Note: the PDK is modified. The flow below ran on ASAP7 with modified .lib files, in which the cells' delays, pin capacitances and power were randomly rescaled. The results are therefore not those of the original ASAP7. The other PDK files (.lef, .gds, wire RC) are unchanged.

### config.mk
export PLATFORM = asap7
export DESIGN_NAME = if_stage
export DESIGN_NICKNAME = d
export VERILOG_FILES = /design/src/rtl/if_stage_pkg.sv /design/src/rtl/if_stage_if_id_reg.sv /design/src/rtl/if_stage.sv
export SDC_FILE = /design/constraint.sdc
export NUM_CORES = 1
export LEC_CHECK = 0
export BUFFER_PORTS_ARGS = -buffer_cell BUFx3_ASAP7_75t_R
export CELL_PAD_IN_SITES_DETAIL_PLACEMENT = 0
export CELL_PAD_IN_SITES_GLOBAL_PLACEMENT = 1
export CORE_AREA = 1 1 21.6 19.7
export CORNER = TC
export DETAILED_ROUTE_END_ITERATION = 10
export DIE_AREA = 0 0 22.6 20.7
export PLACE_DENSITY_LB_ADDON = 0.1
export SLEW_MARGIN = 30
export SYNTH_ARGS = -nofsm -noshare
export SYNTH_HDL_FRONTEND = slang
export SYNTH_SLANG_ARGS = --single-unit
export TC_NLDM_LIB_FILES = /design/modified/asap7sc7p5t_AO_RVT_TT_nldm_211120.lib /design/modified/asap7sc7p5t_INVBUF_RVT_TT_nldm_220122.lib /design/modified/asap7sc7p5t_OA_RVT_TT_nldm_211120.lib /design/modified/asap7sc7p5t_SIMPLE_RVT_TT_nldm_211120.lib /design/modified/asap7sc7p5t_SEQ_RVT_TT_nldm_220123.lib
### constraint.sdc
# times in ps, capacitances in fF
create_clock -name clk -period 470 [get_ports clk]
set_clock_uncertainty 10 [all_clocks]
set_input_delay 0 -clock clk [delete_from_list [all_inputs] [get_ports clk]]
set_output_delay 0 -clock clk [all_outputs]
set_load 1 [all_outputs]
### src/rtl/if_stage_pkg.sv
// Shared definitions for the instruction-fetch stage: data widths, pcsource
// codes, FSM state encoding, the default bubble instruction and a PC helper.
package if_stage_pkg;

  localparam int unsigned XLEN = 32;

  // Default bubble instruction driven into ID when no valid fetch is present
  localparam logic [XLEN-1:0] NOP_INST_DEFAULT = 32'h0000_0000;

  // Next-PC selection requested by ID
  typedef enum logic [1:0] {
    PCS_SEQ = 2'b00,
    PCS_BR  = 2'b01,
    PCS_JR  = 2'b10,
    PCS_J   = 2'b11
  } pcsource_e;

  // FETCH: response is wanted; DROP: response belongs to an abandoned request
  typedef enum logic {
    ST_FETCH = 1'b0,
    ST_DROP  = 1'b1
  } if_state_e;

  // Sequential successor, 32-bit modulo
  function automatic logic [XLEN-1:0] pc_plus4(input logic [XLEN-1:0] pc);
    return pc + XLEN'(4);
  endfunction

endpackage

### src/rtl/if_stage_if_id_reg.sv
// IF/ID pipeline register: load a fetched instruction, hold, or insert a bubble.
// Ports:
//   clk, clrn          clock, async active-low reset
//   i_load             capture i_inst / i_pc4 as a valid instruction
//   i_bubble           replace contents with NOP_INST, pc4 = 0, valid = 0
//   i_inst, i_pc4      fetched instruction and its pc+4
//   o_inst, o_pc4      registered instruction / pc+4 to ID
//   o_valid            registered valid flag to ID
module if_id_reg
  import if_stage_pkg::*;
#(
  parameter logic [XLEN-1:0] NOP_INST = NOP_INST_DEFAULT
) (
  input  logic            clk,
  input  logic            clrn,
  input  logic            i_load,
  input  logic            i_bubble,
  input  logic [XLEN-1:0] i_inst,
  input  logic [XLEN-1:0] i_pc4,
  output logic [XLEN-1:0] o_inst,
  output logic [XLEN-1:0] o_pc4,
  output logic            o_valid
);

  // Load wins over bubble; neither asserted means hold
  always_ff @(posedge clk or negedge clrn) begin
    if (!clrn) begin
      o_inst  <= NOP_INST;
      o_pc4   <= '0;
      o_valid <= 1'b0;
    end else if (i_load) begin
      o_inst  <= i_inst;
      o_pc4   <= i_pc4;
      o_valid <= 1'b1;
    end else if (i_bubble) begin
      o_inst  <= NOP_INST;
      o_pc4   <= '0;
      o_valid <= 1'b0;
    end
  end

endmodule

### src/rtl/if_stage.sv
// Instruction-fetch stage with a single outstanding imem request. Redirects
// that arrive while a request is in flight park the target in pend_pc and
// discard the stale response (DROP state) before fetching the new target.
// Ports:
//   clk, clrn                 clock, async active-low reset
//   pcsource, bpc, rpc, jpc   next-PC select and redirect targets from ID
//   stall                     load-use stall; freezes pc, pend_pc and IF/ID
//   imem_req, imem_addr       fetch request (registered)
//   imem_rdata, imem_ready    fetch response
//   id_inst, id_pc4, id_valid IF/ID pipeline register
module if_stage
  import if_stage_pkg::*;
#(
  parameter logic [XLEN-1:0] RESET_PC = 32'h0000_0000,
  parameter logic [XLEN-1:0] NOP_INST = NOP_INST_DEFAULT
) (
  input  logic            clk,
  input  logic            clrn,
  input  logic [1:0]      pcsource,
  input  logic [XLEN-1:0] bpc,
  input  logic [XLEN-1:0] rpc,
  input  logic [XLEN-1:0] jpc,
  input  logic            stall,
  output logic            imem_req,
  output logic [XLEN-1:0] imem_addr,
  input  logic [XLEN-1:0] imem_rdata,
  input  logic            imem_ready,
  output logic [XLEN-1:0] id_inst,
  output logic [XLEN-1:0] id_pc4,
  output logic            id_valid
);

  if_state_e       r_state;
  logic [XLEN-1:0] r_pc;
  logic [XLEN-1:0] r_pend_pc;
  logic            r_req;

  logic            w_redirect;
  logic [XLEN-1:0] w_target;
  logic [XLEN-1:0] w_pc4;
  logic            w_rdy;
  logic            w_load;
  logic            w_bubble;

  // A stall masks pcsource entirely
  assign w_redirect = !stall && (pcsource != PCS_SEQ);
  assign w_pc4      = pc_plus4(r_pc);
  // A response is only meaningful while a request is being driven
  assign w_rdy      = imem_ready && r_req;

  // Redirect target mux
  always_comb begin
    w_target = bpc;
    case (pcsource)
      PCS_BR:  w_target = bpc;
      PCS_JR:  w_target = rpc;
      PCS_J:   w_target = jpc;
      default: w_target = bpc;
    endcase
  end

  // IF/ID control: only an accepted, wanted, non-redirected response loads
  always_comb begin
    w_load   = 1'b0;
    w_bubble = 1'b0;
    if (r_req && !stall) begin
      if (r_state == ST_FETCH && w_rdy && !w_redirect) w_load   = 1'b1;
      else                                             w_bubble = 1'b1;
    end
  end

  // Fetch FSM, PC and pending-target registers
  always_ff @(posedge clk or negedge clrn) begin
    if (!clrn) begin
      r_state   <= ST_FETCH;
      r_pc      <= RESET_PC;
      r_pend_pc <= '0;
      r_req     <= 1'b0;
    end else begin
      r_req <= 1'b1;
      if (r_req) begin
        case (r_state)
          ST_FETCH: begin
            // Under stall a response is dropped and the same pc re-fetched
            if (!stall) begin
              if (w_rdy) begin
                r_pc <= w_redirect ? w_target : w_pc4;
              end else if (w_redirect) begin
                r_pend_pc <= w_target;
                r_state   <= ST_DROP;
              end
            end
          end
          ST_DROP: begin
            // r_pc still holds the abandoned address, keeping imem_addr stable
            if (w_rdy) begin
              r_pc    <= w_redirect ? w_target : r_pend_pc;
              r_state <= ST_FETCH;
            end else if (w_redirect) begin
              r_pend_pc <= w_target;
            end
          end
          default: r_state <= ST_FETCH;
        endcase
      end
    end
  end

  assign imem_req  = r_req;
  assign imem_addr = r_pc;

  if_id_reg #(
    .NOP_INST (NOP_INST)
  ) u_if_id_reg (
    .clk      (clk),
    .clrn     (clrn),
    .i_load   (w_load),
    .i_bubble (w_bubble),
    .i_inst   (imem_rdata),
    .i_pc4    (w_pc4),
    .o_inst   (id_inst),
    .o_pc4    (id_pc4),
    .o_valid  (id_valid)
  );

endmodule

### asap7_excerpts/config.mk
# Some lines of asap7/config.mk
# The design's config.mk overrides what is set with ?=.
export DONT_USE_CELLS          = *x1p*_ASAP7* *xp*_ASAP7*
export DONT_USE_CELLS          += SDF* ICG*
export PLACE_DENSITY ?= 0.60
export MIN_ROUTING_LAYER       ?= M2
export MIN_CLK_ROUTING_LAYER   ?= M4
export MAX_ROUTING_LAYER       ?= M7
### asap7_excerpts/tech.lef
# Some lines of asap7/lef/asap7_tech_1x_201209.lef
LAYER M1
  TYPE ROUTING ;
  DIRECTION VERTICAL ;
  PITCH 0.036 ;
  WIDTH 0.018 ;
END M1
LAYER M2
  TYPE ROUTING ;
  DIRECTION HORIZONTAL ;
  WIDTH 0.018 ;
  PITCH 0.045 0.036 ;
END M2
LAYER M3
  TYPE ROUTING ;
  DIRECTION VERTICAL ;
  PITCH 0.036 ;
  WIDTH 0.018 ;
END M3
LAYER M4
  TYPE ROUTING ;
  DIRECTION HORIZONTAL ;
  PITCH 0.048 ;
  WIDTH 0.024 ;
END M4
LAYER M5
  TYPE ROUTING ;
  DIRECTION VERTICAL ;
  PITCH 0.048 ;
  WIDTH 0.024 ;
END M5
LAYER M6
  TYPE ROUTING ;
  DIRECTION HORIZONTAL ;
  PITCH 0.064 ;
  WIDTH 0.032 ;
END M6
LAYER M7
  TYPE ROUTING ;
  DIRECTION VERTICAL ;
  PITCH 0.064 ;
  WIDTH 0.032 ;
  TYPE ROUTING ;
  DIRECTION VERTICAL ;
END M7
# Some lines of asap7/lef/asap7sc7p5t_28_R_1x_220121a.lef
SITE asap7sc7p5t
  CLASS CORE ;
  SIZE 0.054 BY 0.270 ;
END asap7sc7p5t
### asap7_excerpts/setRC.tcl
# Some lines of asap7/setRC.tcl
# Resistance in kohm and capacitance in fF, per um of wire. Final timing uses extracted values instead.
set_layer_rc -layer M2 -resistance 4.62311E-02 -capacitance 1.84542E-01
set_layer_rc -layer M3 -resistance 3.63251E-02 -capacitance 1.53955E-01
set_layer_rc -layer M4 -resistance 2.03083E-02 -capacitance 1.89434E-01
set_layer_rc -layer M5 -resistance 1.93005E-02 -capacitance 1.71593E-01
set_layer_rc -layer M6 -resistance 1.18619E-02 -capacitance 1.76146E-01
set_layer_rc -layer M7 -resistance 1.25311E-02 -capacitance 1.47030E-01
set_wire_rc -signal -resistance 3.23151E-02 -capacitance 1.73323E-01
set_wire_rc -clock -resistance 5.13971E-02 -capacitance 1.44549E-01
### asap7_excerpts/modified/cells.lib
/* modified .lib: these are not the original PDK's values */
/* An excerpt, not the whole library; the values are the modified ones that the flow read. Cells:
   for some kinds of gate, the type with the most instances after synthesis of the first run. It
   also covers part of the worst setup path after synthesis of the first run. Delay tables are given
   for some arcs of that path, cut to the rows and columns near its slews and loads. Where several
   tables fit an arc's edges, the slowest sets its delay; tables that set no delay on this path are
   left out. The other tables are samples, cut to their first index points. All files have the units
   and conditions of the first. Everything else is left out. */
/* /design/modified/asap7sc7p5t_AO_RVT_TT_nldm_211120.lib (modified) */
library (asap7sc7p5t_AO_RVT_TT_nldm_211120) {
  delay_model : table_lookup;
  capacitive_load_unit (1,ff);
  leakage_power_unit : "1pW";
  time_unit : "1ps";
  voltage_unit : "1V";
  nom_voltage : 0.7;
  lu_table_template (delay_template_7x7_x1) {
    variable_1 : input_net_transition;
    variable_2 : total_output_net_capacitance;
  }
  power_lut_template (power_template_7x7_x1) {
    variable_1 : input_transition_time;
    variable_2 : total_output_net_capacitance;
  }
  cell (AO221x2_ASAP7_75t_R) {
    area : 0.16038;
    pin (Y) {
      direction : output;
      function : "(A1 * A2) + (B1 * B2) + (C)";
      max_capacitance : 92.16;
      timing () {
        related_pin : "B1";
        timing_sense : positive_unate;
        timing_type : combinational;
        when : "(A1 * !A2 * B2 * !C)";
        cell_rise (delay_template_7x7_x1) {
          index_1 ("20, 40, 80");
          index_2 ("1.44, 2.88");
          values ( \
            "45.2129, 51.0545", \
            "53.844, 59.6788", \
            "67.0814, 73.1414" \
          );
        }
      }
    }
    pin (A1) {
      direction : input;
      capacitance : 0.584474;
    }
    pin (A2) {
      direction : input;
      capacitance : 0.542046;
    }
    pin (B1) {
      direction : input;
      capacitance : 0.641773;
    }
    pin (B2) {
      direction : input;
      capacitance : 0.601048;
    }
    pin (C) {
      direction : input;
      capacitance : 0.596791;
    }
  }
  cell (AO32x1_ASAP7_75t_R) {
    area : 0.11664;
    leakage_power () {
      value : 199.833;
    }
    pin (Y) {
      direction : output;
      function : "(A1 * A2 * A3) + (B1 * B2)";
      max_capacitance : 46.08;
      internal_power () {
        related_pin : "B2";
        when : "(!A1 * !A2 * !A3 * B1)";
        rise_power (power_template_7x7_x1) {
          index_1 ("5, 10, 20");
          index_2 ("0.72, 1.44");
          values ( \
            "0.102733, 0.106459", \
            "0.100209, 0.103892", \
            "0.0963359, 0.0990869" \
          );
        }
      }
    }
    pin (A1) {
      direction : input;
      capacitance : 0.622975;
    }
    pin (A2) {
      direction : input;
      capacitance : 0.516921;
    }
    pin (A3) {
      direction : input;
      capacitance : 0.577005;
    }
    pin (B1) {
      direction : input;
      capacitance : 0.549383;
    }
    pin (B2) {
      direction : input;
      capacitance : 0.497405;
    }
  }
}
/* /design/modified/asap7sc7p5t_INVBUF_RVT_TT_nldm_220122.lib (modified) */
library (asap7sc7p5t_INVBUF_RVT_TT_nldm_211120) {
  lu_table_template (delay_template_7x7_x1) {
    variable_1 : input_net_transition;
    variable_2 : total_output_net_capacitance;
  }
  power_lut_template (power_template_7x7_x1) {
    variable_1 : input_transition_time;
    variable_2 : total_output_net_capacitance;
  }
  cell (BUFx2_ASAP7_75t_R) {
    area : 0.0729;
    leakage_power () {
      value : 185.539;
    }
    pin (Y) {
      direction : output;
      function : "A";
      max_capacitance : 92.16;
    }
    pin (A) {
      direction : input;
      capacitance : 0.550307;
    }
  }
  cell (BUFx6f_ASAP7_75t_R) {
    area : 0.1458;
    pin (Y) {
      direction : output;
      function : "A";
      max_capacitance : 184.32;
      timing () {
        related_pin : "A";
        timing_sense : positive_unate;
        timing_type : combinational;
        cell_fall (delay_template_7x7_x1) {
          index_1 ("20, 40");
          index_2 ("2.88, 5.76, 11.52");
          values ( \
            "26.5755, 29.3486, 34.0584", \
            "34.0921, 37.0029, 41.8762" \
          );
        }
      }
    }
    pin (A) {
      direction : input;
      capacitance : 1.23896;
    }
  }
  cell (INVx1_ASAP7_75t_R) {
    area : 0.04374;
    leakage_power () {
      value : 68.0412;
    }
    pin (Y) {
      direction : output;
      function : "!A";
      max_capacitance : 46.08;
      timing () {
        related_pin : "A";
        timing_sense : negative_unate;
        timing_type : combinational;
        cell_rise (delay_template_7x7_x1) {
          index_1 ("5, 10");
          index_2 ("0.72, 1.44, 2.88");
          values ( \
            "6.21643, 8.85712, 14.018", \
            "7.82942, 10.4543, 15.5816" \
          );
        }
      }
      internal_power () {
        related_pin : "A";
        rise_power (power_template_7x7_x1) {
          index_1 ("5, 10");
          index_2 ("0.72, 1.44");
          values ( \
            "0.0814559, 0.0835872", \
            "0.0778788, 0.0798895" \
          );
        }
      }
    }
    pin (A) {
      direction : input;
      capacitance : 0.737714;
    }
  }
}
/* /design/modified/asap7sc7p5t_OA_RVT_TT_nldm_211120.lib (modified) */
library (asap7sc7p5t_OA_RVT_TT_nldm_211120) {
  lu_table_template (delay_template_7x7_x1) {
    variable_1 : input_net_transition;
    variable_2 : total_output_net_capacitance;
  }
  cell (OA21x2_ASAP7_75t_R) {
    area : 0.10206;
    leakage_power () {
      value : 286.293;
    }
    pin (Y) {
      direction : output;
      function : "(A1 * B) + (A2 * B)";
      max_capacitance : 92.16;
      timing () {
        related_pin : "A1";
        timing_sense : positive_unate;
        timing_type : combinational;
        cell_rise (delay_template_7x7_x1) {
          index_1 ("5, 10, 20");
          index_2 ("1.44, 2.88");
          values ( \
            "24.1901, 28.4196", \
            "25.9343, 30.1609", \
            "29.7307, 33.8931" \
          );
        }
      }
    }
    pin (A1) {
      direction : input;
      capacitance : 0.615699;
    }
    pin (A2) {
      direction : input;
      capacitance : 0.649229;
    }
    pin (B) {
      direction : input;
      capacitance : 0.635646;
    }
  }
}
/* /design/modified/asap7sc7p5t_SIMPLE_RVT_TT_nldm_211120.lib (modified) */
library (asap7sc7p5t_SIMPLE_RVT_TT_nldm_211120) {
  lu_table_template (delay_template_7x7_x1) {
    variable_1 : input_net_transition;
    variable_2 : total_output_net_capacitance;
  }
  cell (AND2x2_ASAP7_75t_R) {
    area : 0.08748;
    leakage_power () {
      value : 220.185;
    }
    pin (Y) {
      direction : output;
      function : "(A * B)";
      max_capacitance : 92.16;
      timing () {
        related_pin : "A";
        timing_sense : positive_unate;
        timing_type : combinational;
        cell_rise (delay_template_7x7_x1) {
          index_1 ("5, 10");
          index_2 ("1.44, 2.88, 5.76");
          values ( \
            "16.8746, 19.9862, 25.3924", \
            "17.9264, 21.0287, 26.4557" \
          );
        }
      }
    }
    pin (A) {
      direction : input;
      capacitance : 0.449493;
    }
    pin (B) {
      direction : input;
      capacitance : 0.489479;
    }
  }
  cell (NAND2x1_ASAP7_75t_R) {
    area : 0.08748;
    leakage_power () {
      value : 114.044;
    }
    pin (Y) {
      direction : output;
      function : "(!A) + (!B)";
      max_capacitance : 46.08;
      timing () {
        related_pin : "A";
        timing_sense : negative_unate;
        timing_type : combinational;
        cell_rise (delay_template_7x7_x1) {
          index_1 ("5, 10, 20");
          index_2 ("0.72, 1.44");
          values ( \
            "9.6507, 12.4074", \
            "11.246, 14.0932", \
            "14.6482, 17.4417" \
          );
        }
      }
    }
    pin (A) {
      direction : input;
      capacitance : 0.792146;
    }
    pin (B) {
      direction : input;
      capacitance : 0.792265;
    }
  }
  cell (NOR2x1_ASAP7_75t_R) {
    area : 0.08748;
    leakage_power () {
      value : 118.17;
    }
    pin (Y) {
      direction : output;
      function : "(!A * !B)";
      max_capacitance : 46.08;
      timing () {
        related_pin : "B";
        timing_sense : negative_unate;
        timing_type : combinational;
        cell_rise (delay_template_7x7_x1) {
          index_1 ("40, 80");
          index_2 ("1.44, 2.88, 5.76");
          values ( \
            "29.396, 40.1193, 56.8041", \
            "37.9555, 52.2732, 74.6911" \
          );
        }
      }
    }
    pin (A) {
      direction : input;
      capacitance : 0.821115;
    }
    pin (B) {
      direction : input;
      capacitance : 0.834088;
    }
  }
  cell (OR3x1_ASAP7_75t_R) {
    area : 0.08748;
    leakage_power () {
      value : 107.677;
    }
    pin (Y) {
      direction : output;
      function : "(A) + (B) + (C)";
      max_capacitance : 46.08;
    }
    pin (A) {
      direction : input;
      capacitance : 0.739386;
    }
    pin (B) {
      direction : input;
      capacitance : 0.691328;
    }
    pin (C) {
      direction : input;
      capacitance : 0.691685;
    }
  }
  cell (OR4x1_ASAP7_75t_R) {
    area : 0.10206;
    pin (Y) {
      direction : output;
      function : "(A) + (B) + (C) + (D)";
      max_capacitance : 46.08;
      timing () {
        related_pin : "B";
        timing_sense : positive_unate;
        timing_type : combinational;
        cell_fall (delay_template_7x7_x1) {
          index_1 ("10, 20");
          index_2 ("0.72, 1.44");
          values ( \
            "53.0328, 59.151", \
            "56.3044, 62.4063" \
          );
        }
      }
    }
    pin (A) {
      direction : input;
      capacitance : 0.745219;
    }
    pin (B) {
      direction : input;
      capacitance : 0.689819;
    }
    pin (C) {
      direction : input;
      capacitance : 0.684721;
    }
    pin (D) {
      direction : input;
      capacitance : 0.70904;
    }
  }
  cell (OR4x2_ASAP7_75t_R) {
    area : 0.11664;
    pin (Y) {
      direction : output;
      function : "(A) + (B) + (C) + (D)";
      max_capacitance : 92.16;
      timing () {
        related_pin : "C";
        timing_sense : positive_unate;
        timing_type : combinational;
        cell_fall (delay_template_7x7_x1) {
          index_1 ("5, 10, 20");
          index_2 ("2.88, 5.76");
          values ( \
            "74.1741, 85.3168", \
            "75.8407, 86.9344", \
            "78.8216, 89.9534" \
          );
        }
      }
    }
    pin (A) {
      direction : input;
      capacitance : 0.742815;
    }
    pin (B) {
      direction : input;
      capacitance : 0.689471;
    }
    pin (C) {
      direction : input;
      capacitance : 0.685405;
    }
    pin (D) {
      direction : input;
      capacitance : 0.707172;
    }
  }
  cell (TIEHIx1_ASAP7_75t_R) {
    area : 0.04374;
    leakage_power () {
      value : 0.815455;
    }
    pin (H) {
      direction : output;
      function : "1";
    }
  }
  cell (XNOR2x2_ASAP7_75t_R) {
    area : 0.16038;
    leakage_power () {
      value : 352.44;
    }
    pin (Y) {
      direction : output;
      function : "(A * B) + (!A * !B)";
      max_capacitance : 92.16;
      timing () {
        related_pin : "A";
        timing_sense : positive_unate;
        timing_type : combinational;
        when : "B";
        cell_rise (delay_template_7x7_x1) {
          index_1 ("5, 10, 20");
          index_2 ("1.44, 2.88");
          values ( \
            "23.0144, 26.8985", \
            "24.2279, 28.1114", \
            "26.5906, 30.4612" \
          );
        }
      }
    }
    pin (A) {
      direction : input;
      capacitance : 0.894843;
    }
    pin (B) {
      direction : input;
      capacitance : 0.86512;
    }
  }
}
/* /design/modified/asap7sc7p5t_SEQ_RVT_TT_nldm_220123.lib (modified) */
library (asap7sc7p5t_SEQ_RVT_TT_nldm_220123) {
  lu_table_template (delay_template_7x7) {
    variable_1 : input_net_transition;
    variable_2 : total_output_net_capacitance;
  }
  power_lut_template (passive_power_template_7x1) {
    variable_1 : input_transition_time;
  }
  cell (DFFASRHQNx1_ASAP7_75t_R) {
    area : 0.37908;
    leakage_power () {
      value : 285.669;
    }
    pin (QN) {
      direction : output;
      function : "IQN";
      max_capacitance : 46.08;
      timing () {
        related_pin : "CLK";
        timing_sense : non_unate;
        timing_type : rising_edge;
        cell_fall (delay_template_7x7) {
          index_1 ("5, 10");
          index_2 ("2.88, 5.76, 11.52");
          values ( \
            "69.9047, 83.8711, 106.35", \
            "71.7032, 85.6695, 108.154" \
          );
        }
      }
    }
    pin (CLK) {
      direction : input;
      capacitance : 0.388835;
      internal_power () {
        when : "(!D * !RESETN * !SETN * !QN)";
        rise_power (passive_power_template_7x1) {
          index_1 ("5, 10");
          values ( \
            "0.162879, 0.161106" \
          );
        }
      }
    }
    pin (D) {
      direction : input;
      capacitance : 0.47181;
    }
    pin (RESETN) {
      direction : input;
      capacitance : 0.621424;
    }
    pin (SETN) {
      direction : input;
      capacitance : 0.906738;
    }
    ff (IQN,IQNN) {
      clear : "!SETN";
      clocked_on : "CLK";
      next_state : "!D";
      preset : "!RESETN";
    }
  }
}
# results with the modified .lib
# Use of the excerpt's cells after synthesis of the first run
# synth_cell_usage
cell	n	area_um2
INVx1	164	7.173
DFFASRHQNx1	131	49.659
AO32x1	68	7.932
BUFx2	67	4.884
NAND2x1	51	4.461
OA21x2	34	3.470
AND2x2	33	2.887
OR3x1	25	2.187
NOR2x1	12	1.050
XNOR2x2	9	1.443
OR4x1	9	0.919
OR4x2	6	0.700
BUFx6f	2	0.292
AO221x2	1	0.160
TIEHIx1	1	0.044
other types (22)	215	25.238
all cells	828	112.499

# Worst setup path after synthesis of the first run, arc by arc
# No wires, ideal clock.
# synth_path_start
kind	register -> register
launch_clock_arrival_ps	0.0
# synth_arcs
cell	pins	edge_in_out	in_slew_ps	output_load_fF	cell_delay_ps	out_arrival_ps
DFFASRHQNx1	CLK to QN	rise to fall	0.0	3.92	73.2	73.2
OR5x1	D to Y	fall to fall	46.6	1.24	83.4	156.5
BUFx6f	A to Y	fall to fall	30.8	6.51	34.1	190.6
OR4x1	B to Y	fall to fall	15.9	1.24	59.4	250.0
BUFx6f	A to Y	fall to fall	26.8	6.74	32.8	282.8
OR4x2	C to Y	fall to fall	16.0	4.59	84.2	367.0
NOR2x1	B to Y	fall to rise	42.8	1.74	32.3	399.3
AO221x2	B1 to Y	rise to rise	40.2	0.47	50.0	449.3
# synth_path_end
arrival_ps	449.3
required_ps	434.7
setup_slack_ps	-14.6

# results with the modified .lib
==> results of run 1 <==
[logic make-up (layout without fill, tap and decap cells)]
logic type	Yosys count	after routing	share of synthesized area
AOI/OAI and AO/OA	274	274	0.291
buffers and inverters	234	825	0.111
and+or+nand+nor	179	179	0.144
DFF	131	131	0.441
xor gates and xnor gates	9	9	0.0128
other	1	132	0.000389
[sequential cells by signal, indices dropped and copies added (netlist names)]
signal and count:
imem_req 1, r_state 1, r_pend_pc 32, u_if_id_reg.o_valid 1, u_if_id_reg.o_inst 32, u_if_id_reg.o_pc4 32, imem_addr 32
[final cells by class]
class / instances / area (µm²) / share of cell area
tap: 136 / 3.97 / 0.0230
tie: 132 / 5.77 / 0.0335
inverter: 164 / 7.17 / 0.0417
clock inverter: 8 / 0.481 / 0.00279
clock buffer: 23 / 4.10 / 0.0238
multi-input combinational: 462 / 50.4 / 0.293
timing repair buffer: 630 / 50.7 / 0.294
sequential: 131 / 49.7 / 0.288
[repair_timing]
item	4_1_cts	5_1_grt
hold buffers	269	71
pin swaps	4	6
setup buffers	1	9
setup endpoints to repair	4	4
endpoints found under the hold margin	167	36
[path summary, 6_finish.rpt]
kind                                                   from                                to  cells after the start
max                                imem_addr[2]$_DFFE_PN0P_         imem_addr[23]$_DFFE_PN0P_                      6
min                                                 jpc[20]         imem_addr[20]$_DFFE_PN0P_                      6
min reg2reg                u_if_id_reg.o_pc4[3]$_DFFE_PN0P_  u_if_id_reg.o_pc4[3]$_DFFE_PN0P_                      1
min in group asynchronous                              clrn         r_pend_pc[20]$_DFFE_PN0P_                      6
max reg2reg                        imem_addr[2]$_DFFE_PN0P_         imem_addr[23]$_DFFE_PN0P_                      6
max in group asynchronous                              clrn  u_if_id_reg.o_pc4[6]$_DFFE_PN0P_                      6
[cells in the final DEF, fill, tap and decap left out, types with 2 or more instances in the layout]
master / count
BUFx2: 341
BUFx6f: 11
INVx2: 3
OA21x2: 34
BUFx10: 16
BUFx4: 2
OR4x2: 6
OR5x1: 3
AND3x1: 21
NAND2x1: 51
AO21x1: 52
OR3x2: 2
INVx1: 166
OR3x1: 23
BUFx3: 282
INVx3: 3
NOR2x1: 12
AO22x1: 6
AND2x2: 33
TIEHIx1: 132
AO32x1: 68
OA22x2: 3
AO211x2: 6
AOI21x1: 10
OA211x2: 33
OAI22x1: 12
AO221x1: 5
AND4x1: 3
XNOR2x2: 9
AOI211x1: 6
AOI22x1: 25
OAI21x1: 9
DFFASRHQNx1: 131
OR4x1: 9
OR2x2: 14
[through the flow]
step	utilization	setup WS [ps]	TNS (ps)	area, µm²	hold slack [ps]
floorplan	-	-12.1	-35.5	118	-32.0
global placement	0.375	4.60	0	142	21.1
detailed placement	0.375	1.41	0	142	21.0
CTS	0.440	-2.23	-2.23	166	-28.7
global route	0.456	-9.31	-25.0	172	-0.0790
finish	0.456	-5.79	-13.8	172	2.55
[routing by layer]
metal | wire [µm] | GRT usage | vias up
M1 | - | - | 4164
M6 | 0 | 0 | 0
M2 | 1600 | 0.232 | 5970
M5 | 90 | 0.0196 | 0
M7 | 0 | 0 | -
M3 | 1660 | 0.166 | 576
M4 | 287 | 0.0269 | 110
[worst min-delay path, delay by kind of cell]
| kind | cells | cell delay [ps] |
|---|---|---|
| buffers and inverters | 2 | 43 |
| AND/OR/NAND/NOR | 1 | 8 |
| AO/OA/AOI/OAI | 3 | 84 |
[where the power goes]
part           total, mW  leakage, nW  switching, mW  internal (mW)
combinational      0.445          154          0.216          0.229
sequential         0.256         21.7         0.0453          0.211
clock              0.287         8.72          0.124          0.163
total              0.988          184          0.386          0.602
==> summary.txt, run 1 <==
Worst setup path
  – CP Buf/Inv Count: 1
  – Slowest cell on crit path: OR5x1
  – Critical path capture point type: register
  – WP data required: 560 ps
  – Worst path top cell family by delay: simple AND/OR/NAND/NOR gates
  – Critical path data arrival time: 566 ps
  – Max incr delay on CP: 92 ps
  – CP Max Fanout: 7
  – WS Path Type: reg2reg
  – CP cell instances: OR5x1 -> OR4x1 -> BUFx3 -> OR3x2 -> OR3x1 -> OA211x2
  – CP startpoint kind: register
  – Worst reg2reg setup slack: -6 ps

Power
  – Power per cell area: 5740 nW/µm²
  – Peak supply drop: 2.26 mV
  – Pleak: 184 nW
  – Power Total: 0.988 mW

Timing
  – Minimum clock period: 476 ps
  – Smallest setup slack after layout: -5.79 ps
  – Setup violation total in the final timing report: 3
  – RSZ-0062 raised after global routing: yes
  – Max Freq: 2.10 GHz
  – Slew @ Worst Pin: 172 ps
  – Final Hold Viols: 0
  – Max-slew headroom: 0.463
  – Count of final max-slew check failures: 0
  – Tcrit/Tclk final: 1.01

Finish
  – Finished Layout Cells: 1,686
  – Inserted Diodes: 0
  – Share of cells above drive strength 1: 0.519
  – Area Overhead vs Synth: 53.1%
  – Final nets: 1,672
  – Number of fill cells: 2,129

Clock network
  – CTS Root Cell: BUFx4
  – H-tree Lvls: 4
  – CTS tree: built
  – CTS Buffer Depth: 2
  – Worst-skew pair later-pin latency: 110 ps
  – CTS buffer count: 17
  – Reg clk slew, reported paths: 18 ps
  – Clk sinks: 131

Logic synthesis
  – Synth warn: 1
  – Async S/R FF share, synth: 1.00
  – Mapped Area: 112 µm²
  – Cell taking the most area after synthesis: DFFASRHQNx1
  – FF+latch count, synth: 131
  – Syn Inst Count: 828
  – Syn Area/Cell: 0.136 µm²
  – Area share of the largest cell type after synthesis: 0.441
  – Synth cell count leaders: INVx1 (164), DFFASRHQNx1 (131), AO32x1 (68), BUFx2 (67), AO21x1 (52)
  – Count leader, synth: INVx1
  – Sequential share of the synthesized area: 0.441
  – Synth cell types: 37
  – Ys flop type: DFFASRHQNx1
  – Largest cells by area after synthesis: DFFASRHQNx1 (44%), AO32x1 (7.1%), INVx1 (6.4%), BUFx2 (4.3%), AO21x1 (4.0%)

Detailed routing
  – Via Count: 10,820
  – Drt wl/cell: 2.16 µm
  – 1st-pass router iterations: 4
  – Post-route DRC: 0
  – Total wire length: 3640 µm
  – Drt via density: 6.42
  – Final antenna-violating net count: 0
  – Iter 0 DRT Violations: 330

Floorplanning
  – Die span in x: 22.6 µm
  – Initial Util: 0.298
  – Area of the die: 468 µm²
  – Core area: 378 µm²
  – Die height: 20.7 µm
  – Io pins: 232
  – Cell Rows: 68

Place
  – Detail Placement HPWL: 2560 µm
  – Number of port buffers: 231
  – Final GP Congestion: 0.564
  – Placed cell count: 1,305

Global route
  – Global-route usage over all layers: 0.0904
  – Largest net degree at the start of global routing: 70
  – Grt total ovfl: 0
  – First-pass GRT wire length: 5330 µm
  – Vias in the first global route: 9,406

Status
  – Status: finished, violations left
  – Violated checks: negative setup slack

Min path
  – HP Class: in2reg

Run
  – Max cap viols: 0
Power figures use the tool's default switching activity.
==> inputs of run 2 (changes only) <==
--- a/config.mk
+++ b/config.mk
@@ -5,13 +5,14 @@
 export SDC_FILE = /design/constraint.sdc
 export NUM_CORES = 1
 export LEC_CHECK = 0
+export ABC_AREA = 1
 export BUFFER_PORTS_ARGS = -buffer_cell BUFx3_ASAP7_75t_R
 export CELL_PAD_IN_SITES_DETAIL_PLACEMENT = 0
 export CELL_PAD_IN_SITES_GLOBAL_PLACEMENT = 1
-export CORE_AREA = 1 1 21.6 19.7
+export CORE_AREA = 1 1 22.4 20.5
 export CORNER = TC
 export DETAILED_ROUTE_END_ITERATION = 10
-export DIE_AREA = 0 0 22.6 20.7
+export DIE_AREA = 0 0 23.4 21.5
 export PLACE_DENSITY_LB_ADDON = 0.1
 export SLEW_MARGIN = 30
 export SYNTH_ARGS = -nofsm -noshare
# results with the modified .lib
==> run 2 against run 1 <==
Effect of this change: the run ends with negative hold slack unresolved; register-to-register slack improved by 95 ps; routed wire length fell by 3.2%; hold slack got worse by 3.9 ps; first-iteration DRC count fell by 39%; combinational power rose by 5.6%; critical path depth rose by 1; global-route usage fell by 0.61 points; final area rose by 5.9%; die area rose by 7.5%; via count fell by 2.0%; critical path type unchanged.
==> summary.txt, run 2 <==
Global route
  – First-pass GRT wire length: 5320 µm (was 5330 µm)
  – Global-route usage over all layers: 0.0844 (was 0.0904)
  – Grt total ovfl: 0 (unchanged)
  – Largest net degree at the start of global routing: 55 (was 70)
  – Vias in the first global route: 9,873 (was 9,406)

Power
  – Pleak: 191 nW (was 184 nW)
  – Power per cell area: 6220 nW/µm² (was 5740 nW/µm²)
  – Peak supply drop: 4.22 mV (was 2.26 mV)
  – Power Total: 1.13 mW (was 0.988 mW)

Clock network
  – Setup Fix Bufs, Post-CTS: 0 (was 1)
  – CTS Root Cell: BUFx8 (was BUFx4)
  – CTS Buffer Depth: 2 (unchanged)
  – Cts hold-fix bufs: 288 (was 269)
  – CTS buffer count: 17 (unchanged)
  – Reg clk slew, reported paths: 16 ps (was 18 ps)
  – H-tree Lvls: 4 (unchanged)
  – CTS tree: built (unchanged)
  – PostCTS Resize Cnt: 0
  – Clk sinks: 131 (unchanged)
  – Worst-skew pair later-pin latency: 103 ps (was 110 ps)

Timing
  – Final Hold Viols: 1 (was 0)
  – Setup violation total in the final timing report: 0 (was 3)
  – Count of final max-slew check failures: 0 (unchanged)
  – Worst hold slack: -1.39 ps (was 2.55 ps)
  – Minimum clock period: 380 ps (was 476 ps)
  – TNS Setup: 0 ps (was -13.8 ps)
  – Tcrit/Tclk final: 0.809 (was 1.01)
  – RSZ-0062 raised after global routing: no (was yes)
  – Slew @ Worst Pin: 182 ps (was 172 ps)
  – Max Freq: 2.63 GHz (was 2.10 GHz)
  – Max-slew headroom: 0.431 (was 0.463)

Logic synthesis
  – FF+latch count, synth: 131 (unchanged)
  – Ys flop type: DFFASRHQNx1 (unchanged)
  – Async S/R FF share, synth: 1.00 (unchanged)
  – Count leader, synth: NAND2x1 (was INVx1)
  – Area share of the largest cell type after synthesis: 0.408 (was 0.441)
  – Synth cell types: 29 (was 37)
  – Syn Inst Count: 931 (was 828)
  – Largest cells by area after synthesis: DFFASRHQNx1 (41%), NAND2x1 (13%), INVx1 (6.0%), AND2x2 (5.1%), OAI21x1 (5.0%) (was DFFASRHQNx1 (44%), AO32x1 (7.1%), INVx1 (6.4%), BUFx2 (4.3%), AO21x1 (4.0%))
  – Cell taking the most area after synthesis: DFFASRHQNx1 (unchanged)
  – Synth cell count leaders: NAND2x1 (184), INVx1 (166), DFFASRHQNx1 (131), AND2x2 (71), OAI21x1 (52) (was INVx1 (164), DFFASRHQNx1 (131), AO32x1 (68), BUFx2 (67), AO21x1 (52))
  – Sequential share of the synthesized area: 0.408 (was 0.441)
  – Syn Area/Cell: 0.131 µm² (was 0.136 µm²)
  – Synth warn: 1 (unchanged)
  – Mapped Area: 122 µm² (was 112 µm²)

Finish
  – Commonest cells after routing, fill and taps aside: BUFx2 (355), BUFx3 (242), NAND2x1 (184) (was BUFx2 (341), BUFx3 (282), INVx1 (166))
  – Share of cells above drive strength 1: 0.451 (was 0.519)
  – Inserted Diodes: 0 (unchanged)
  – Post-route cell area: 182 µm² (was 172 µm²)
  – Area Overhead vs Synth: 49.7% (was 53.1%)
  – Final nets: 1,770 (was 1,672)
  – Most common cell after layout, fill and taps aside: BUFx2 (unchanged)
  – Number of fill cells: 2,283 (was 2,129)

Place
  – Area after DPL: 150 µm² (was 142 µm²)
  – Detail Placement HPWL: 2630 µm (was 2560 µm)
  – Number of port buffers: 231 (unchanged)
  – Final GP Congestion: 0.558 (was 0.564)

Floorplanning
  – Die span in x: 23.4 µm (was 22.6 µm)
  – Initial Util: 0.298 (about the same)
  – Die height: 21.5 µm (was 20.7 µm)
  – Area of the die: 503 µm² (was 468 µm²)
  – Cell Rows: 71 (was 68)
  – Core area: 409 µm² (was 378 µm²)
  – Io pins: 232 (unchanged)

Worst setup path
  – Critical path data arrival time: 450 ps (was 566 ps)
  – Setup crit end: imem_addr[29]$_DFFE_PN0P_ (was imem_addr[23]$_DFFE_PN0P_)
  – WS Path Type: reg2reg (unchanged)
  – CP Max Fanout: 23 (was 7)
  – WP data required: 539 ps (was 560 ps)
  – Worst reg2reg startpoint: r_state$_DFFE_PN0P_ (was imem_addr[2]$_DFFE_PN0P_)
  – FF-to-FF End: imem_addr[29]$_DFFE_PN0P_ (was imem_addr[23]$_DFFE_PN0P_)
  – CP startpoint kind: register (unchanged)
  – Slowest cell on crit path: DFFASRHQNx1 (was OR5x1)
  – R2r worst-path depth: 7 (was 6)
  – Max incr delay on CP: 93 ps (was 92 ps)
  – Most Frequent Cell on Critical Path: NAND2x1
  – Worst reg2reg setup slack: 90 ps (was -6 ps)
  – CP cell instances: AND2x2 -> NOR2x2 -> INVx2 -> BUFx6f -> AOI21x1 -> NAND2x1 -> NAND2x1 (was OR5x1 -> OR4x1 -> BUFx3 -> OR3x2 -> OR3x1 -> OA211x2)
  – Critical path capture point type: register (unchanged)
  – Crit path from: r_state$_DFFE_PN0P_ (was imem_addr[2]$_DFFE_PN0P_)

Detailed routing
  – Total wire length: 3520 µm (was 3640 µm)
  – Via Count: 10,599 (was 10,820)
  – Iter 0 DRT Violations: 201 (was 330)
  – Drt via density: 5.92 (was 6.42)
  – Drt wl/cell: 1.97 µm (was 2.16 µm)
  – Final antenna-violating net count: 0 (unchanged)
  – 1st-pass router iterations: 4 (unchanged)
  – Post-route DRC: 0 (unchanged)

Run
  – Max cap viols: 0 (unchanged)

Min path
  – HP Class: in2reg (unchanged)

Status
  – Violated checks: negative hold slack (was negative setup slack)
  – Status: finished, violations left (unchanged)
[run 2: worst min-delay path by stage]
stage	startpoint	end	slack, ps	cells after the start
finish	pcsource[0]	imem_addr[2]$_DFFE_PN0P_	-1	8
CTS	bpc[12]	imem_addr[12]$_DFFE_PN0P_	-31	7
floorplan	clrn	imem_addr[0]$_DFFE_PN0P_	-32	0
global route	jpc[1]	imem_addr[1]$_DFFE_PN0P_	1	7
detailed placement	clrn	r_pend_pc[24]$_DFFE_PN0P_	4	1
global placement	imem_rdata[23]	u_if_id_reg.o_inst[23]$_DFFE_PN0P_	27	2
[run 2: metrics by stage]
stage | instances | worst slack [ps] | hold slack (ps) | utilization
after floorplan | 1062 | 168 | -32.0 | -
after global placement | 1403 | 108 | 27.2 | 0.365
after detailed placement | 1405 | 97.7 | 3.96 | 0.367
after CTS | 1725 | 89.8 | -31.2 | 0.434
after global routing | 1791 | 72.5 | 1.47 | 0.446
final | 1791 | 89.6 | -1.39 | 0.446
[run 2: per-layer routing]
layer	global-route usage	wire length [µm]
M7	0	0
M6	0	0
M5	0.0240	146
M4	0.0295	222
M2	0.203	1530
M3	0.157	1620
[run 2: layout make-up]
type,count,area (µm²),share of cell area
Tap cell,142,4.14,0.0227
Timing Repair Buffer,602,48.2,0.264
Tie cell,132,5.77,0.0317
Inverter,173,7.68,0.0421
Clock buffer,21,5.99,0.0329
Multi-Input combinational cell,579,60.3,0.330
Clock inverter,11,0.714,0.00392
Sequential cell,131,49.7,0.272
[run 2: worst max-delay path: cells and delay by family (launching register included)]
kind	cells	cell delay, ps
simple gates	4	93
buf+inv	2	116
compound gates	1	34
flops	1	93
[run 2: cell families after synthesis]
kind of cell,count (synthesis),share of synthesized area
xor gates and xnor gates,10,0.0132
DFF,131,0.408
buffers and inverters,220,0.0971
AOI/OAI and AO/OA,212,0.208
other,1,0.000359
and+or+nand+nor,357,0.274
[run 2: report_power, final]
group          total [mW]  leakage, nW  switching (mW)  internal (mW)
combinational       0.470          155           0.243          0.227
sequential          0.261         21.6          0.0515          0.210
clock               0.402         13.7           0.154          0.248
==> inputs of run 3 (changes only) <==
==> constraint.sdc (replaced) <==
# times in ps, capacitances in fF
create_clock -name clk -period 370 [get_ports clk]
set_clock_uncertainty 10 [all_clocks]
set_input_delay 0 -clock clk [delete_from_list [all_inputs] [get_ports clk]]
set_output_delay 0 -clock clk [all_outputs]
set_load 1 [all_outputs]
# results with the modified .lib
==> run 3 against run 2 <==
Effect of this change: the flow now finishes without violations; count of clock-buffer cells in the layout rose by 4; final cell count rose by 0.45%; final area increased by 0.54%; global-route usage increased by 0.23 points; core utilization is 0.24 points higher; via count is 2.4% higher; non-clock buffer count grew 10.
==> summary.txt, run 3 (same netlist as run 2, synthesis figures left out) <==
Status
  – Status: finished clean (was finished, violations left)

Power
  – Power per cell area: 7960 nW/µm² (was 6220 nW/µm²)
  – Pleak: 193 nW (was 191 nW)
  – Peak supply drop: 3.81 mV (was 4.22 mV)
  – Sw Share: 0.383 (was 0.395)
  – NetSw: 0.558 mW (was 0.448 mW)
  – Flop pwr share: 0.226 (was 0.231)
  – Part of the power in the clock network: 0.362 (was 0.355)
  – Combinational power share: 0.412 (was 0.415)
  – Cell-internal power: 0.901 mW (was 0.686 mW)

Run
  – Max cap viols: 0 (unchanged)

Finish
  – Share of cells above drive strength 1: 0.454 (was 0.451)
  – Sequential Area: 49.7 µm² (unchanged)
  – Most common cell after layout, fill and taps aside: BUFx2 (unchanged)
  – Final nets: 1,780 (was 1,770)
  – Inserted Diodes: 0 (unchanged)
  – Commonest cells after routing, fill and taps aside: BUFx2 (358), BUFx3 (247), NAND2x1 (184) (was BUFx2 (355), BUFx3 (242), NAND2x1 (184))
  – Finished Core Util: 0.448 (was 0.446)
  – Post-route cell area: 183 µm² (was 182 µm²)
  – Area Overhead vs Synth: 50.6% (was 49.7%)
  – Multi-input gate area: 60.3 µm² (unchanged)
  – Number of fill cells: 2,253 (was 2,283)

Floorplanning
  – Cell Rows: 71 (unchanged)
  – Die height: 21.5 µm (unchanged)
  – Core area: 409 µm² (unchanged)
  – Area of the die: 503 µm² (unchanged)
  – Io pins: 232 (unchanged)
  – Die span in x: 23.4 µm (unchanged)
  – Initial Util: 0.298 (unchanged)

Detailed routing
  – Post-route DRC: 0 (unchanged)
  – Final antenna-violating net count: 0 (unchanged)
  – Iter 0 DRT Violations: 149 (was 201)
  – 1st-pass router iterations: 4 (unchanged)
  – Via Count: 10,858 (was 10,599)
  – Total wire length: 3620 µm (was 3520 µm)
  – Drt wl/cell: 2.01 µm (was 1.97 µm)
  – Drt via density: 6.04 (was 5.92)

Worst setup path
  – Critical path capture point type: register (unchanged)
  – WP data required: 439 ps (was 539 ps)
  – CP startpoint kind: register (unchanged)
  – Slowest cell on crit path: DFFASRHQNx1 (unchanged)
  – WS Path Type: reg2reg (unchanged)
  – Critical path data arrival time: 419 ps (was 450 ps)
  – CP cell instances: INVx1 -> OA211x2 -> AND2x2 -> INVx1 -> NAND2x1 -> OA21x2 -> BUFx2 (was AND2x2 -> NOR2x2 -> INVx2 -> BUFx6f -> AOI21x1 -> NAND2x1 -> NAND2x1)
  – Max incr delay on CP: 92 ps (was 93 ps)
  – CP Max Fanout: 16 (was 23)
  – Most Frequent Cell on Critical Path: INVx1 (was NAND2x1)

Global route
  – Largest net degree at the start of global routing: 55 (unchanged)
  – Vias in the first global route: 10,211 (was 9,873)
  – Grt total ovfl: 0 (unchanged)
  – Global-route usage over all layers: 0.0867 (was 0.0844)
  – First-pass GRT wire length: 5460 µm (was 5320 µm)

Place
  – Final GP Congestion: 0.560 (was 0.558)
  – Area after DPL: 150 µm² (about the same)
  – Number of port buffers: 231 (unchanged)
  – Detail Placement HPWL: 2630 µm (about the same)

Timing
  – Max-slew headroom: 0.388 (was 0.431)
  – Slew @ Worst Pin: 196 ps (was 182 ps)
  – Final Hold Viols: 0 (was 1)
  – Minimum clock period: 350 ps (was 380 ps)
  – Setup violation total in the final timing report: 0 (unchanged)
  – TNS Setup: 0 ps (unchanged)
  – Count of final max-slew check failures: 0 (unchanged)
  – Max Freq: 2.86 GHz (was 2.63 GHz)
  – Tcrit/Tclk final: 0.946 (was 0.809)
  – RSZ-0062 raised after global routing: no (unchanged)

Clock network
  – Clk sinks: 131 (unchanged)
  – H-tree Lvls: 4 (unchanged)
  – CTS tree: built (unchanged)
  – Reg clk slew, reported paths: 15 ps (was 16 ps)
  – CTS buffer count: 17 (unchanged)
  – CTS Buffer Depth: 2 (unchanged)
  – Worst-skew pair later-pin latency: 102 ps (was 103 ps)
  – CTS Root Cell: BUFx8 (unchanged)

Min path
  – HP Class: in2reg (unchanged)
-- run 3: cell types whose count changed in the layout (fill, tap and decap cells not counted) --
cell     previous run  this run
BUFx8               1         3
INVx4               1         0
BUFx2             355       358
BUFx3             242       247
INVx1             167       166
BUFx6f              5        10
INVx3               5         1
BUFx16f            19        18
-- run 3: power groups by stage --
stage | Combinational, mW | Sequential [mW] | Clock (mW)
after floorplan | 0.349 | 0.326 | 0
after global placement | 0.512 | 0.336 | 0
after detailed placement | 0.513 | 0.335 | 0
after CTS | 0.594 | 0.331 | 0.536
after global routing | 0.640 | 0.336 | 0.550
final | 0.602 | 0.330 | 0.528
-- run 3: layout make-up --
class | instances | share of cell area
inverters | 173 | 0.0419
tie cells | 132 | 0.0315
clock buffers | 25 | 0.0364
well taps | 142 | 0.0226
repair buffers | 612 | 0.267
multi-input cells | 579 | 0.329
clock inverters | 5 | 0.00159
flip-flops and latches | 131 | 0.271
-- run 3: final timing paths --
check | startpoint | endpoint | slack [ps] | depth (start not counted)
max | r_state$_DFFE_PN0P_ | r_pend_pc[3]$_DFFE_PN0P_ | 20 | 7
max in group asynchronous | clrn | imem_addr[12]$_DFFE_PN0P_ | 253 | 7
max reg2reg | r_state$_DFFE_PN0P_ | r_pend_pc[3]$_DFFE_PN0P_ | 20 | 7
min | jpc[27] | imem_addr[27]$_DFFE_PN0P_ | 3 | 8
min reg2reg | u_if_id_reg.o_pc4[17]$_DFFE_PN0P_ | u_if_id_reg.o_pc4[17]$_DFFE_PN0P_ | 51 | 1
min in group asynchronous | clrn | r_pend_pc[26]$_DFFE_PN0P_ | 15 | 6
-- run 3: what timing repair did --
item                                   CTS  global route
setup endpoints to repair                0             0
endpoints found under the hold margin  179            74
setup buffers                            0             0
hold buffers                           292            66
-- run 3: critical path: cells and delay by family (launching register included) --
kind / cells / cell delay, ps
and+or+nand+nor: 2 / 63
AOI/OAI and AO/OA: 2 / 71
buffers and inverters: 3 / 89
DFF: 1 / 92
-- run 3: routing by layer --
| layer | track usage | routed length, µm | part of all wire | vias to the layer above |
|---|---|---|---|---|
| M4 | 0.0237 | 204 | 0.056 | 150 |
| M6 | 0 | 0 | 0 | 0 |
| M2 | 0.207 | 1580 | 0.44 | 5952 |
| M5 | 0.0280 | 152 | 0.042 | 0 |
| M7 | 0 | 0 | 0 | - |
| M3 | 0.166 | 1680 | 0.46 | 470 |
| M1 | - | - | - | 4286 |
-- run 3: stage by stage --
stage / instances / power, mW / setup slack, ps / hold slack (ps)
after floorplan: 1062 / 0.675 / 67.6 / -32.0
after global placement: 1411 / 0.848 / 36.3 / 24.4
after detailed placement: 1411 / 0.848 / 33.9 / 27.3
after CTS: 1733 / 1.46 / 24.4 / -29.9
after global routing: 1799 / 1.53 / 7.14 / 0.113
final: 1799 / 1.46 / 19.9 / 3.09
